[src/rtl/frame_sequencer.sv]
// frame_sequencer
//   Audio frame counter. A prescaler divides clk down to STEPRATE; each
//   prescaler expiry ("tick") completes one step of a 4-step (mode 0) or
//   5-step (mode 1) sequence and emits the quarter/half-frame enables for the
//   step that just finished. Mode 0 also raises a level frame interrupt when
//   it completes step 3, unless the IRQ is inhibited.
//
// Parameters
//   CLKRATE   system clock rate in Hz
//   STEPRATE  step rate in Hz; CLKRATE/STEPRATE must be >= 2
//
// Ports
//   clk            system clock
//   rst_n          asynchronous active-low reset
//   wr_strobe      one-cycle mode register write
//   mode_in        write data: 0 = 4-step, 1 = 5-step
//   inhibit_in     write data: 1 = frame IRQ inhibited
//   irq_ack        one-cycle IRQ acknowledge
//   quarter_frame  registered one-cycle quarter-frame enable
//   half_frame     registered one-cycle half-frame enable
//   frame_irq      registered level frame interrupt
//   step           current step index (0..3 or 0..4)
module frame_sequencer #(
  parameter int CLKRATE  = 1_790_000,
  parameter int STEPRATE = 240
) (
  input  logic       clk,
  input  logic       rst_n,
  input  logic       wr_strobe,
  input  logic       mode_in,
  input  logic       inhibit_in,
  input  logic       irq_ack,
  output logic       quarter_frame,
  output logic       half_frame,
  output logic       frame_irq,
  output logic [2:0] step
);

  localparam int            PRESCALE = CLKRATE / STEPRATE;
  localparam int            PW       = $clog2(PRESCALE);
  localparam logic [PW-1:0] RELOAD   = PW'(PRESCALE - 1);

  logic [PW-1:0] presc;
  logic          mode;
  logic          inhibit;

  // Step-completion decode, all relative to the step being left at this tick.
  logic       tick;
  logic [2:0] last_step;
  logic [2:0] step_nxt;
  logic       ev_q;
  logic       ev_h;
  logic       irq_set;
  logic       irq_clr;

  always_comb begin
    tick      = (presc == '0);
    last_step = mode ? 3'd4 : 3'd3;
    step_nxt  = (step == last_step) ? 3'd0 : step + 3'd1;
    // Every step emits Q except step 3 of the 5-step sequence.
    ev_q      = !(mode && step == 3'd3);
    // H on step 1 and on the final step of either sequence.
    ev_h      = (step == 3'd1) || (step == last_step);
    // A write on a tick edge discards the tick, so it cannot set the IRQ.
    irq_set   = tick && !wr_strobe && !mode && !inhibit && (step == 3'd3);
    irq_clr   = irq_ack || (wr_strobe && inhibit_in);
  end

  always_ff @(posedge clk or negedge rst_n) begin
    if (!rst_n) begin
      presc         <= RELOAD;
      step          <= 3'd0;
      mode          <= 1'b0;
      inhibit       <= 1'b0;
      quarter_frame <= 1'b0;
      half_frame    <= 1'b0;
      frame_irq     <= 1'b0;
    end else begin
      quarter_frame <= 1'b0;
      half_frame    <= 1'b0;

      if (wr_strobe) begin
        // Restart timing; 5-step mode fires Q+H straight away.
        presc         <= RELOAD;
        step          <= 3'd0;
        mode          <= mode_in;
        inhibit       <= inhibit_in;
        quarter_frame <= mode_in;
        half_frame    <= mode_in;
      end else if (tick) begin
        presc         <= RELOAD;
        step          <= step_nxt;
        quarter_frame <= ev_q;
        half_frame    <= ev_h;
      end else begin
        presc <= presc - 1'b1;
      end

      // Set beats clear so an ack coinciding with a step-3 tick is lost.
      if (irq_set)
        frame_irq <= 1'b1;
      else if (irq_clr)
        frame_irq <= 1'b0;
    end
  end

endmodule

[config.mk]
export PLATFORM = ihp-sg13g2
export DESIGN_NAME = frame_sequencer
export DESIGN_NICKNAME = d
export VERILOG_FILES = /design/src/rtl/frame_sequencer.sv
export SDC_FILE = /design/constraint.sdc
export NUM_CORES = 1
export LEC_CHECK = 0
export ABC_AREA = 1
export BUFFER_PORTS_ARGS = -buffer_cell sg13g2_buf_2
export CAP_MARGIN = 20
export CORE_AREA = 20 20 83 86
export DETAILED_ROUTE_END_ITERATION = 6
export DIE_AREA = 0 0 103 106
export PLACE_DENSITY = 0.77
export REMOVE_ABC_BUFFERS = 1
export SLEW_MARGIN = 20
export SYNTH_ARGS = -nofsm -noshare
export SYNTH_HDL_FRONTEND = slang
export SYNTH_SLANG_ARGS = --single-unit
[constraint.sdc]
create_clock -name clk -period 1.9 [get_ports clk]
set_clock_uncertainty 0.15 [all_clocks]
set_input_delay 0.285 -clock clk [delete_from_list [all_inputs] [get_ports clk]]
set_output_delay 0.285 -clock clk [all_outputs]
set_load 0.02 [all_outputs]
==> reports/results.tsv, run 1 <==
metric	value	unit
outcome	finished clean	
initial antenna violation count	0	
via count	756	
register area share after synthesis	57.86	%
Final #Nets	134	
vias in the first global route	809	
PostCTS Resize Cnt	0	
worst skew pair latency	0.20	ns
DRC errors left	0	
Startpoint Class	flop	
post-route minimum period	1.627	ns
DIE HEIGHT	106	um
Mapped Cells	106	
core box area	0.003774	mm^2
H-Tree Depth	2	
ANT cells	0	
worst min path class	primary input to flop	
clock buffer depth	2	
Layout area overhead	10.82	%
slew margin rel.	90.62	%
DRT iter0 DRCs	63	
Syn Std Cell Area	0.001778	mm^2
first-pass GRT wire length	4521	um
Critical Path End Type	flop	
IO Count	12	
Worst R2R Path Depth	9	
area of the multi-input gates	660.4	um^2
Yosys reg bits	21	
Fin. Hold Viols	0	
proportion of layout cells with a drive suffix above 1	17.83	%
worst hold start	inhibit_in	
gr usage total	3.911	%
CTS clk-pin slew, worst paths	0.06	ns
top routing layer in use	Metal4	
filler cell count	207	
reg2reg end	step[0]	
Max Clk Rate	614.7	MHz
Routed Wire Length	2680	um
r2r setup slk	0.27	ns
setup TNS	0	ns
area share of the largest cell type after synthesis	57.86	%
GPL Wtd Cong	0.4987	
worst r2r src	presc[1]	
Antenna Nets Post-Route	0	
dpl hpwl	2032	um
CP max FO	5	
P_leak	121.6	nW
hold depth	3	
max-fanout violation count	0	
total power	0.8237	mW
Largest stage delay, worst path	0.25	ns
Worst Path Arrival	1.56	ns
synth top area cells	dfrbpq_1 58%, nand3_1 5.6%, nand2_1 5.3%, inv_1 4.0%, nor2_1 3.7%	
RSZ-0062 raised after global routing	no	
Die Area	0.01092	mm^2
fin. max-slew vios	0	
GRT Residual Overflow	0	
Syn Area/Cell	16.77	um^2
number of max-cap violations	0	
CTS tree	done	
synth warn	1	
n_taps	0	
CP max stage cell	nand4_1	
PortBufs	11	
DR WL Metal4	5	um
hold path endpoint	inhibit	
final setup fails	0	
Cell Chain, Critical Path	inv_4, nand2_2, nor3_2, nand4_1, nor3_2, nand4_1, buf_2, nand3_1, nand2_1	
Final period util	85.62	%
root buf cell	buf_2	
CP delay by family, top	simple AND/OR/NAND/NOR gates	
Initial Util	47.12	%
IR drop worst, VDD	2.801	mV
hold-fix buffers at CTS	0	
Worst Setup Path Type	flop to flop	
Metal2 wire length	1458	um
drt pass-1 iters	4	
Power Density	418.1	mW/mm^2
pin count of the biggest net entering global routing	9	
Netlist cell types	21	
row count	16	
Req. time, crit path	1.83	ns
top cell type by total area after synthesis	dfrbpq_1	
WL/cell	20.78	um
Detail Route Metal3 WL	1215	um
clock sink count	21	
WP buf/inv	2	
DR vias/cell	5.860	
Least-Margin Pin Slew	0.2352	ns
Chip Width	103	um
register area	0.001029	mm^2
post-CTS setup buffers	0	
cts bufs inserted	5	
[worst min-delay path, cell delays in order]
cell     delay (ns)
buf_2          0.06
nand2_1        0.04
o21ai_1        0.05
[cell usage in the layout (no fill, tap or decap), drive strengths merged]
| cell | synthesis | layout |
|---|---|---|
| xor2 | 3 | 3 |
| buf | 1 | 21 |
| nor2 | 9 | 9 |
| nand3 | 11 | 11 |
| o21ai | 3 | 3 |
| nor4 | 1 | 1 |
| nand2b | 2 | 2 |
| dfrbpq | 21 | 21 |
| nor2b | 2 | 2 |
| nand4 | 3 | 3 |
| nand3b | 1 | 1 |
| and2 | 1 | 1 |
| inv | 14 | 17 |
| a22oi | 1 | 1 |
| xnor2 | 2 | 2 |
| nand2 | 15 | 15 |
| a21oi | 6 | 6 |
| nor3 | 10 | 10 |
[where the power goes]
group	internal (mW)	switching (mW)	total, mW
clock network	0.0572	0.0927	0.150
logic	0.0181	0.0286	0.0467
registers	0.618	0.00946	0.627
total	0.693	0.131	0.824
[Yosys cell counts]
master / number
dfrbpq_1: 21
nor3_1: 7
buf_1: 1
nand3b_1: 1
xor2_1: 3
inv_4: 1
nor3_2: 3
nand3_1: 11
nand2b_1: 2
and2_1: 1
nand4_1: 3
o21ai_1: 3
xnor2_1: 2
nor2_1: 9
nor4_1: 1
nand2_1: 13
a21oi_1: 6
nand2_2: 2
a22oi_1: 1
nor2b_1: 2
inv_1: 13
[through the flow]
step                      util, %  hold WS, ns  cells  area [um^2]  setup slack [ns]
after global placement      50.34       0.1119    120         1900            0.2710
after global routing        52.21       0.1000    129         1970            0.1148
after CTS                   51.97       0.1154    128         1961            0.2014
after detailed placement    50.34       0.1232    120         1900            0.2179
after floorplan                 -      0.09916    105         1771            0.5265
final                       52.21       0.1214    129         1970            0.2733
[sequential cells by signal, summed over array words and instances (netlist names)]
signal,flops
step,3
frame_irq,1
half_frame,1
presc,13
quarter_frame,1
mode,1
inhibit,1
[worst max-delay path by stage]
stage | from | cells past startpoint | slack (ns) | to
3_3_place_gp | presc[1] | 8 | 0.27 | presc[6]
2_1_floorplan | presc[1] | 8 | 0.53 | presc[6]
6_report | presc[1] | 9 | 0.27 | step[0]
3_5_place_dp | presc[1] | 8 | 0.22 | presc[7]
4_1_cts | presc[1] | 8 | 0.20 | presc[2]
5_1_grt | presc[1] | 9 | 0.11 | step[2]
[cells by family after synthesis]
kind of cell    Yosys count  synth area share [%]
xor+xnor                  5                 4.082
buf+inv                  15                 5.000
flops                    21                 57.86
simple gates             55                 27.86
compound gates           10                 5.202
[routing by layer]
metal / up-vias / GRT usage (%)
Metal1: 411 / -
Metal3: 2 / 6.122
Metal4: 0 / 0
Metal5: - / 0
Metal2: 343 / 10.11
[cell type report]
type	count	share of cell area, %
Multi-Input combinational cell	70	33.52
Timing Repair Buffer	16	6.998
Sequential cell	21	52.21
Clock inverter	3	0.8287
Clock buffer	5	2.302
Inverter	14	4.144
(Power assumes the default switching activity.)
==> run 2: changes to the inputs <==
--- a/config.mk
+++ b/config.mk
@@ -8,10 +8,14 @@
 export ABC_AREA = 1
 export BUFFER_PORTS_ARGS = -buffer_cell sg13g2_buf_2
 export CAP_MARGIN = 20
-export CORE_AREA = 20 20 83 86
+export CELL_PAD_IN_SITES_DETAIL_PLACEMENT = 2
+export CELL_PAD_IN_SITES_GLOBAL_PLACEMENT = 2
+export CORE_ASPECT_RATIO = 1.2
+export CORE_MARGIN = 20
+export CORE_UTILIZATION = 38
+export CTS_CLUSTER_DIAMETER = 50
 export DETAILED_ROUTE_END_ITERATION = 6
-export DIE_AREA = 0 0 103 106
-export PLACE_DENSITY = 0.77
+export PLACE_DENSITY = 0.9
 export REMOVE_ABC_BUFFERS = 1
 export SLEW_MARGIN = 20
 export SYNTH_ARGS = -nofsm -noshare
==> run 2 against run 1 <==
- combinational power increased by 5.8%
- sequential power rose by 0.6%
- via count increased by 6.2%
- worst hold slack improved by 0.0067 ns
- worst setup slack got worse by 0.044 ns
- clock power rose by 35%
- maximum frequency is 2.6% lower
- die area up 7.8%
- sequential share of layout area down 0.66 points
- critical endpoint is now presc[9]
- largest cell class unchanged
==> reports/results.tsv, run 2 (synthesized netlist as in run 1, its figures left out) <==
metric	value	unit	change
Metal4 Usage GRT	0.1750	%	was 0%
combinational power share	5.6	%	was 5.7%
IR drop worst, VDD	3.237	mV	was 2.801 mV
n_taps	0		unchanged
max-fanout violation count	0		unchanged
Cells after DPL	121		was 120
Die Area	0.01177	mm^2	was 0.01092 mm^2
max reg flops	13		unchanged
register share of total power	71.4	%	was 76.1%
via count	803		was 756
drt pass-1 iters	4		unchanged
clock sink count	21		unchanged
GRT Residual Overflow	0		unchanged
post-CTS setup buffers	0		unchanged
slew margin rel.	89.93	%	was 90.62%
initial antenna violation count	0		unchanged
IO Count	12		unchanged
hold-fix buffers at CTS	0		unchanged
Worst Setup Path Type	flop to flop		unchanged
final setup fails	0		unchanged
CTS clk-pin slew, worst paths	0.04	ns	was 0.06 ns
root buf cell	buf_4		was buf_2
outcome	finished clean		unchanged
P_leak	153.2	nW	was 121.6 nW
WL/cell	25.40	um	was 20.78 um
final non-filler cell total	129		unchanged
Largest stage delay, worst path	0.27	ns	was 0.25 ns
core box area	0.004447	mm^2	was 0.003774 mm^2
CP max stage cell	nand4_1		unchanged
worst skew pair latency	0.19	ns	was 0.20 ns
CP delay by family, top	simple AND/OR/NAND/NOR gates		unchanged
row count	19		was 16
setup TNS	0	ns	unchanged
Final period util	87.91	%	was 85.62%
Least-Margin Pin Slew	0.2526	ns	was 0.2352 ns
cts bufs inserted	5		unchanged
first-pass GRT wire length	5299	um	was 4521 um
switching pwr	0.1416	mW	was 0.1308 mW
Layout area overhead	12.24	%	was 10.82%
register area	0.001029	mm^2	unchanged
Max Clk Rate	598.7	MHz	was 614.7 MHz
Antenna Nets Post-Route	0		unchanged
proportion of layout cells with a drive suffix above 1	17.05	%	was 17.83%
number of max-cap violations	0		unchanged
dpl hpwl	2473	um	was 2032 um
Metal2 usage	11.72	%	was 10.11%
most common cell after layout, fill and taps aside	dfrbpq_1		unchanged
vias in the first global route	882		was 809
most frequent cells in the layout	21 x dfrbpq_1, 16 x inv_1, 13 x nand2_1		was 21 x dfrbpq_1, 17 x buf_2, 16 x inv_1
worst min path class	primary input to flop		unchanged
Critical Path End Type	flop		unchanged
clock network fraction of design power	23.0	%	was 18.2%
RSZ-0062 raised after global routing	no		unchanged
H-Tree Depth	2		unchanged
DRC errors left	0		unchanged
DR vias/cell	6.225		was 5.860
Sw Ratio	16.05	%	was 15.87%
internal power	0.7409	mW	was 0.6929 mW
WP buf/inv	1		was 2
Final #Nets	134		unchanged
PostCTS Resize Cnt	0		unchanged
Power Density	442.2	mW/mm^2	was 418.1 mW/mm^2
DIE HEIGHT	114.9	um	was 106 um
filler cell count	313		was 207
Initial Util	39.98	%	was 47.12%
CTS tree	done		unchanged
ANT cells	0		unchanged
pin count of the biggest net entering global routing	9		unchanged
Worst Path Arrival	1.59	ns	was 1.56 ns
Largest regs	presc x13, step x3		unchanged
GPL Wtd Cong	0.4847		was 0.4987
Fin. Hold Viols	0		unchanged
gr usage total	4.315	%	was 3.911%
GRT Max-Usage Layer	Metal2		unchanged
Req. time, crit path	1.82	ns	was 1.83 ns
Chip Width	102.4	um	was 103 um
DRT iter0 DRCs	17		was 63
Biggest register	presc		unchanged
fin. max-slew vios	0		unchanged
Cell Chain, Critical Path	inv_4, nand2_2, nor3_2, nand4_1, nor3_2, nand4_1, nand2_2, a21oi_1		was inv_4, nand2_2, nor3_2, nand4_1, nor3_2, nand4_1, buf_2, nand3_1, nand2_1
PortBufs	11		unchanged
clock buffer depth	2		unchanged
area of the multi-input gates	660.4	um^2	unchanged
Routed Wire Length	3276	um	was 2680 um
Metal3 Use GR	6.290	%	was 6.122%
CP max FO	8		was 5
post-route minimum period	1.670	ns	was 1.627 ns
Startpoint Class	flop		unchanged
-- run 2: path summary, 6_finish.rpt --
| path | from | cells past startpoint | endpoint | slack [ns] |
|---|---|---|---|---|
| min in group asynchronous | rst_n | 1 | step[1] | 0.14 |
| worst max-delay path | presc[1] | 8 | presc[9] | 0.23 |
| max in group asynchronous | rst_n | 2 | presc[3] | 1.18 |
| worst min register to register | presc[0] | 1 | presc[0] | 0.13 |
| worst min-delay path | inhibit_in | 3 | inhibit | 0.13 |
| worst max register to register | presc[1] | 8 | presc[9] | 0.23 |
-- run 2: power groups by stage --
stage | combinational, mW | clock (mW) | sequential, mW
2_1_floorplan | 0.0264 | 0 | 0.637
3_5_place_dp | 0.0483 | 0 | 0.638
4_1_cts | 0.0503 | 0.211 | 0.630
3_3_place_gp | 0.0470 | 0 | 0.637
5_1_grt | 0.0556 | 0.229 | 0.631
6_report | 0.0494 | 0.203 | 0.631
-- run 2: stage by stage --
stage          hold WS [ns]  area (um^2)  setup slack [ns]  power (mW)  util (%)
2_1_floorplan       0.09916         1771            0.5265      0.6636         -
3_3_place_gp         0.1139         1907            0.2229      0.6845     42.88
3_5_place_dp         0.1232         1907            0.2182      0.6862     42.88
4_1_cts              0.1179         1996            0.2073      0.8917     44.88
5_1_grt              0.1185         1996           0.05586      0.9160     44.88
6_report             0.1281         1996            0.2298      0.8826     44.88
-- run 2: cell type report --
class | count | share of cell area (%)
Clock buffer | 5 | 3.636
Multi-Input combinational cell | 70 | 33.09
Timing Repair Buffer | 16 | 6.818
Inverter | 14 | 4.091
Sequential cell | 21 | 51.55
Clock inverter | 3 | 0.8182
-- run 2: worst min-delay path: stages --
cell     delay (ns)
buf_2          0.06
nand2_1        0.05
o21ai_1        0.05
-- run 2: per-layer routing --
metal / routed length, um / share of wire [%] / vias to the layer above
Metal5: 0 / 0 / -
Metal2: 1868 / 57 / 389
Metal3: 1364 / 42 / 4
Metal4: 42 / 1.3 / 0
Metal1: - / - / 410
==> run 3: changes to the inputs <==
--- a/config.mk
+++ b/config.mk
@@ -21,3 +21,4 @@
 export SYNTH_ARGS = -nofsm -noshare
 export SYNTH_HDL_FRONTEND = slang
 export SYNTH_SLANG_ARGS = --single-unit
+export TNS_END_PERCENT = 1
==> constraint.sdc (replaced) <==
create_clock -name clk -period 1.7 [get_ports clk]
set_clock_uncertainty 0.15 [all_clocks]
set_input_delay 0.255 -clock clk [delete_from_list [all_inputs] [get_ports clk]]
set_output_delay 0.255 -clock clk [all_outputs]
set_load 0.02 [all_outputs]
==> run 3 against run 2 <==
- design area is 1.9% higher
- critical path depth is 1 higher
- global-route usage is 0.27 points higher
- clock power is 14% higher
- combinational power is 15% higher
- via count is 0.75% higher
- register-to-register slack worse by 0.14 ns
- wire length is 8.4% higher
- die area stayed put
- first-iteration DRC count grew to 2.9 times the previous value
- final cell count is 2.3% higher
- count of clock-buffer cells in the layout stayed put
- critical endpoint is now step[2]
==> reports/results.tsv, run 3 (synthesized netlist as in run 1, its figures left out) <==
metric	value	unit	change
outcome	finished clean		unchanged
Req. time, crit path	1.63	ns	was 1.82 ns
pin count of the biggest net entering global routing	9		unchanged
number of max-cap violations	0		unchanged
Largest stage delay, worst path	0.29	ns	was 0.27 ns
dpl hpwl	2685	um	was 2473 um
final non-filler cell total	132		was 129
max-fanout violation count	0		unchanged
IR drop worst, VDD	4.116	mV	was 3.237 mV
Startpoint Class	flop		unchanged
register share of total power	71.0	%	was 71.4%
ANT cells	0		unchanged
row count	19		unchanged
Fin. Hold Viols	0		unchanged
core box area	0.004447	mm^2	unchanged
clock sink count	21		unchanged
max reg flops	13		unchanged
clock buffer depth	2		unchanged
placed instance area	0.001914	mm^2	was 0.001907 mm^2
CTS tree	done		unchanged
WL/cell	26.90	um	was 25.40 um
slew margin rel.	89.67	%	was 89.93%
Chip Width	102.4	um	unchanged
Initial Util	39.98	%	unchanged
IO Count	12		unchanged
Final period util	94.81	%	was 87.91%
PortBufs	11		unchanged
hold-fix buffers at CTS	0		unchanged
CP max FO	4		was 8
via count	809		was 803
Sw Ratio	16.60	%	was 16.05%
root buf cell	buf_4		unchanged
clock network fraction of design power	23.3	%	was 23.0%
drt pass-1 iters	4		unchanged
worst skew pair latency	0.19	ns	about the same
first-pass GRT wire length	5652	um	was 5299 um
Least-Margin Pin Slew	0.2589	ns	was 0.2526 ns
post-route minimum period	1.612	ns	was 1.670 ns
setup TNS	0	ns	unchanged
Routed Wire Length	3551	um	was 3276 um
worst min path class	primary input to flop		unchanged
GPL Wtd Cong	0.4842		was 0.4847
initial antenna violation count	0		unchanged
Final #Nets	137		was 134
Biggest register	presc		unchanged
proportion of layout cells with a drive suffix above 1	18.94	%	was 17.05%
fin. max-slew vios	0		unchanged
DRC errors left	0		unchanged
Largest regs	presc x13, step x3		unchanged
total power	0.9933	mW	was 0.8826 mW
Cells after DPL	122		was 121
CP max stage cell	nand4_1		unchanged
final instance area	0.002034	mm^2	was 0.001996 mm^2
H-Tree Depth	2		unchanged
Layout area overhead	14.39	%	was 12.24%
cts bufs inserted	5		unchanged
GRT Residual Overflow	0		unchanged
Cell Chain, Critical Path	inv_4, nand2_2, nor3_2, nand4_1, nor3_2, nand4_1, buf_2, nand3_1, nand2_1		was inv_4, nand2_2, nor3_2, nand4_1, nor3_2, nand4_1, nand2_2, a21oi_1
Worst Path Arrival	1.54	ns	was 1.59 ns
vias in the first global route	887		was 882
Die Area	0.01177	mm^2	unchanged
gr usage total	4.585	%	was 4.315%
final setup fails	0		unchanged
CTS clk-pin slew, worst paths	0.05	ns	was 0.04 ns
most common cell after layout, fill and taps aside	dfrbpq_1		unchanged
Antenna Nets Post-Route	0		unchanged
n_taps	0		unchanged
P_leak	154.6	nW	was 153.2 nW
DR vias/cell	6.129		was 6.225
Max Clk Rate	620.4	MHz	was 598.7 MHz
combinational power share	5.7	%	was 5.6%
Power Density	488.4	mW/mm^2	was 442.2 mW/mm^2
Worst Setup Path Type	flop to flop		unchanged
Core Util, Final	45.74	%	was 44.88%
internal power	0.8283	mW	was 0.7409 mW
DRT iter0 DRCs	49		was 17
Critical Path End Type	flop		unchanged
DIE HEIGHT	114.9	um	unchanged
most frequent cells in the layout	21 x dfrbpq_1, 16 x inv_1, 13 x nand2_1		unchanged
switching pwr	0.1649	mW	was 0.1416 mW
-- run 3: changes by cell type in the layout (fill, tap and decap cells not counted), sizes merged --
| cell | delta |
|---|---|
| buf | +3 |
-- run 3: final timing paths --
check | from | endpoint | slack (ns) | cells past startpoint
worst max-delay path | presc[1] | step[2] | 0.09 | 9
worst min-delay path | irq_ack | frame_irq | 0.11 | 3
worst max register to register | presc[1] | step[2] | 0.09 | 9
worst min register to register | presc[0] | presc[0] | 0.14 | 1
max in group asynchronous | rst_n | step[0] | 0.95 | 2
min in group asynchronous | rst_n | presc[8] | 0.15 | 1
-- run 3: critical path: cells and delay by family, from the launching register on --
kind	cells	cell delay, ns
flip-flops	1	0.22
buffers and inverters	2	0.17
AND/OR/NAND/NOR	7	0.96
-- run 3: what timing repair did --
item / 4_1_cts / 5_1_grt
setup buffers: 0 / 2
resized for setup: 0 / 2
setup endpoints to repair: 0 / 15
-- run 3: area by class of cell --
| type | instances | area, um^2 |
|---|---|---|
| Fill cell | 306 | 2413 |
| Sequential cell | 21 | 1029 |
| Multi-Input combinational cell | 70 | 675.0 |
| Timing Repair Buffer | 19 | 159.7 |
| Inverter | 14 | 81.65 |
| Clock buffer | 5 | 72.58 |
| Clock inverter | 3 | 16.33 |
-- run 3: power groups by stage --
stage | combinational, mW | clock [mW] | sequential [mW]
2_1_floorplan | 0.0295 | 0 | 0.712
3_3_place_gp | 0.0518 | 0 | 0.712
3_5_place_dp | 0.0549 | 0 | 0.714
4_1_cts | 0.0560 | 0.235 | 0.705
5_1_grt | 0.0631 | 0.251 | 0.707
6_report | 0.0566 | 0.231 | 0.706
-- run 3: metal layers --
layer   wire (um)  vias up  global-route usage [%]
Metal1          -      419                       -
Metal2       2019      379                   13.17
Metal3       1427       11                   6.320
Metal4        105        0                       0
Metal5          0        -                       0
-- run 3: through the flow --
step                      worst slack [ns]  hold WS (ns)
final                              0.08824        0.1088
after global routing              -0.03439        0.1063
after global placement              0.1047        0.1117
after CTS                          0.05415        0.1044
after detailed placement           0.06965        0.1211
after floorplan                     0.3265       0.09916
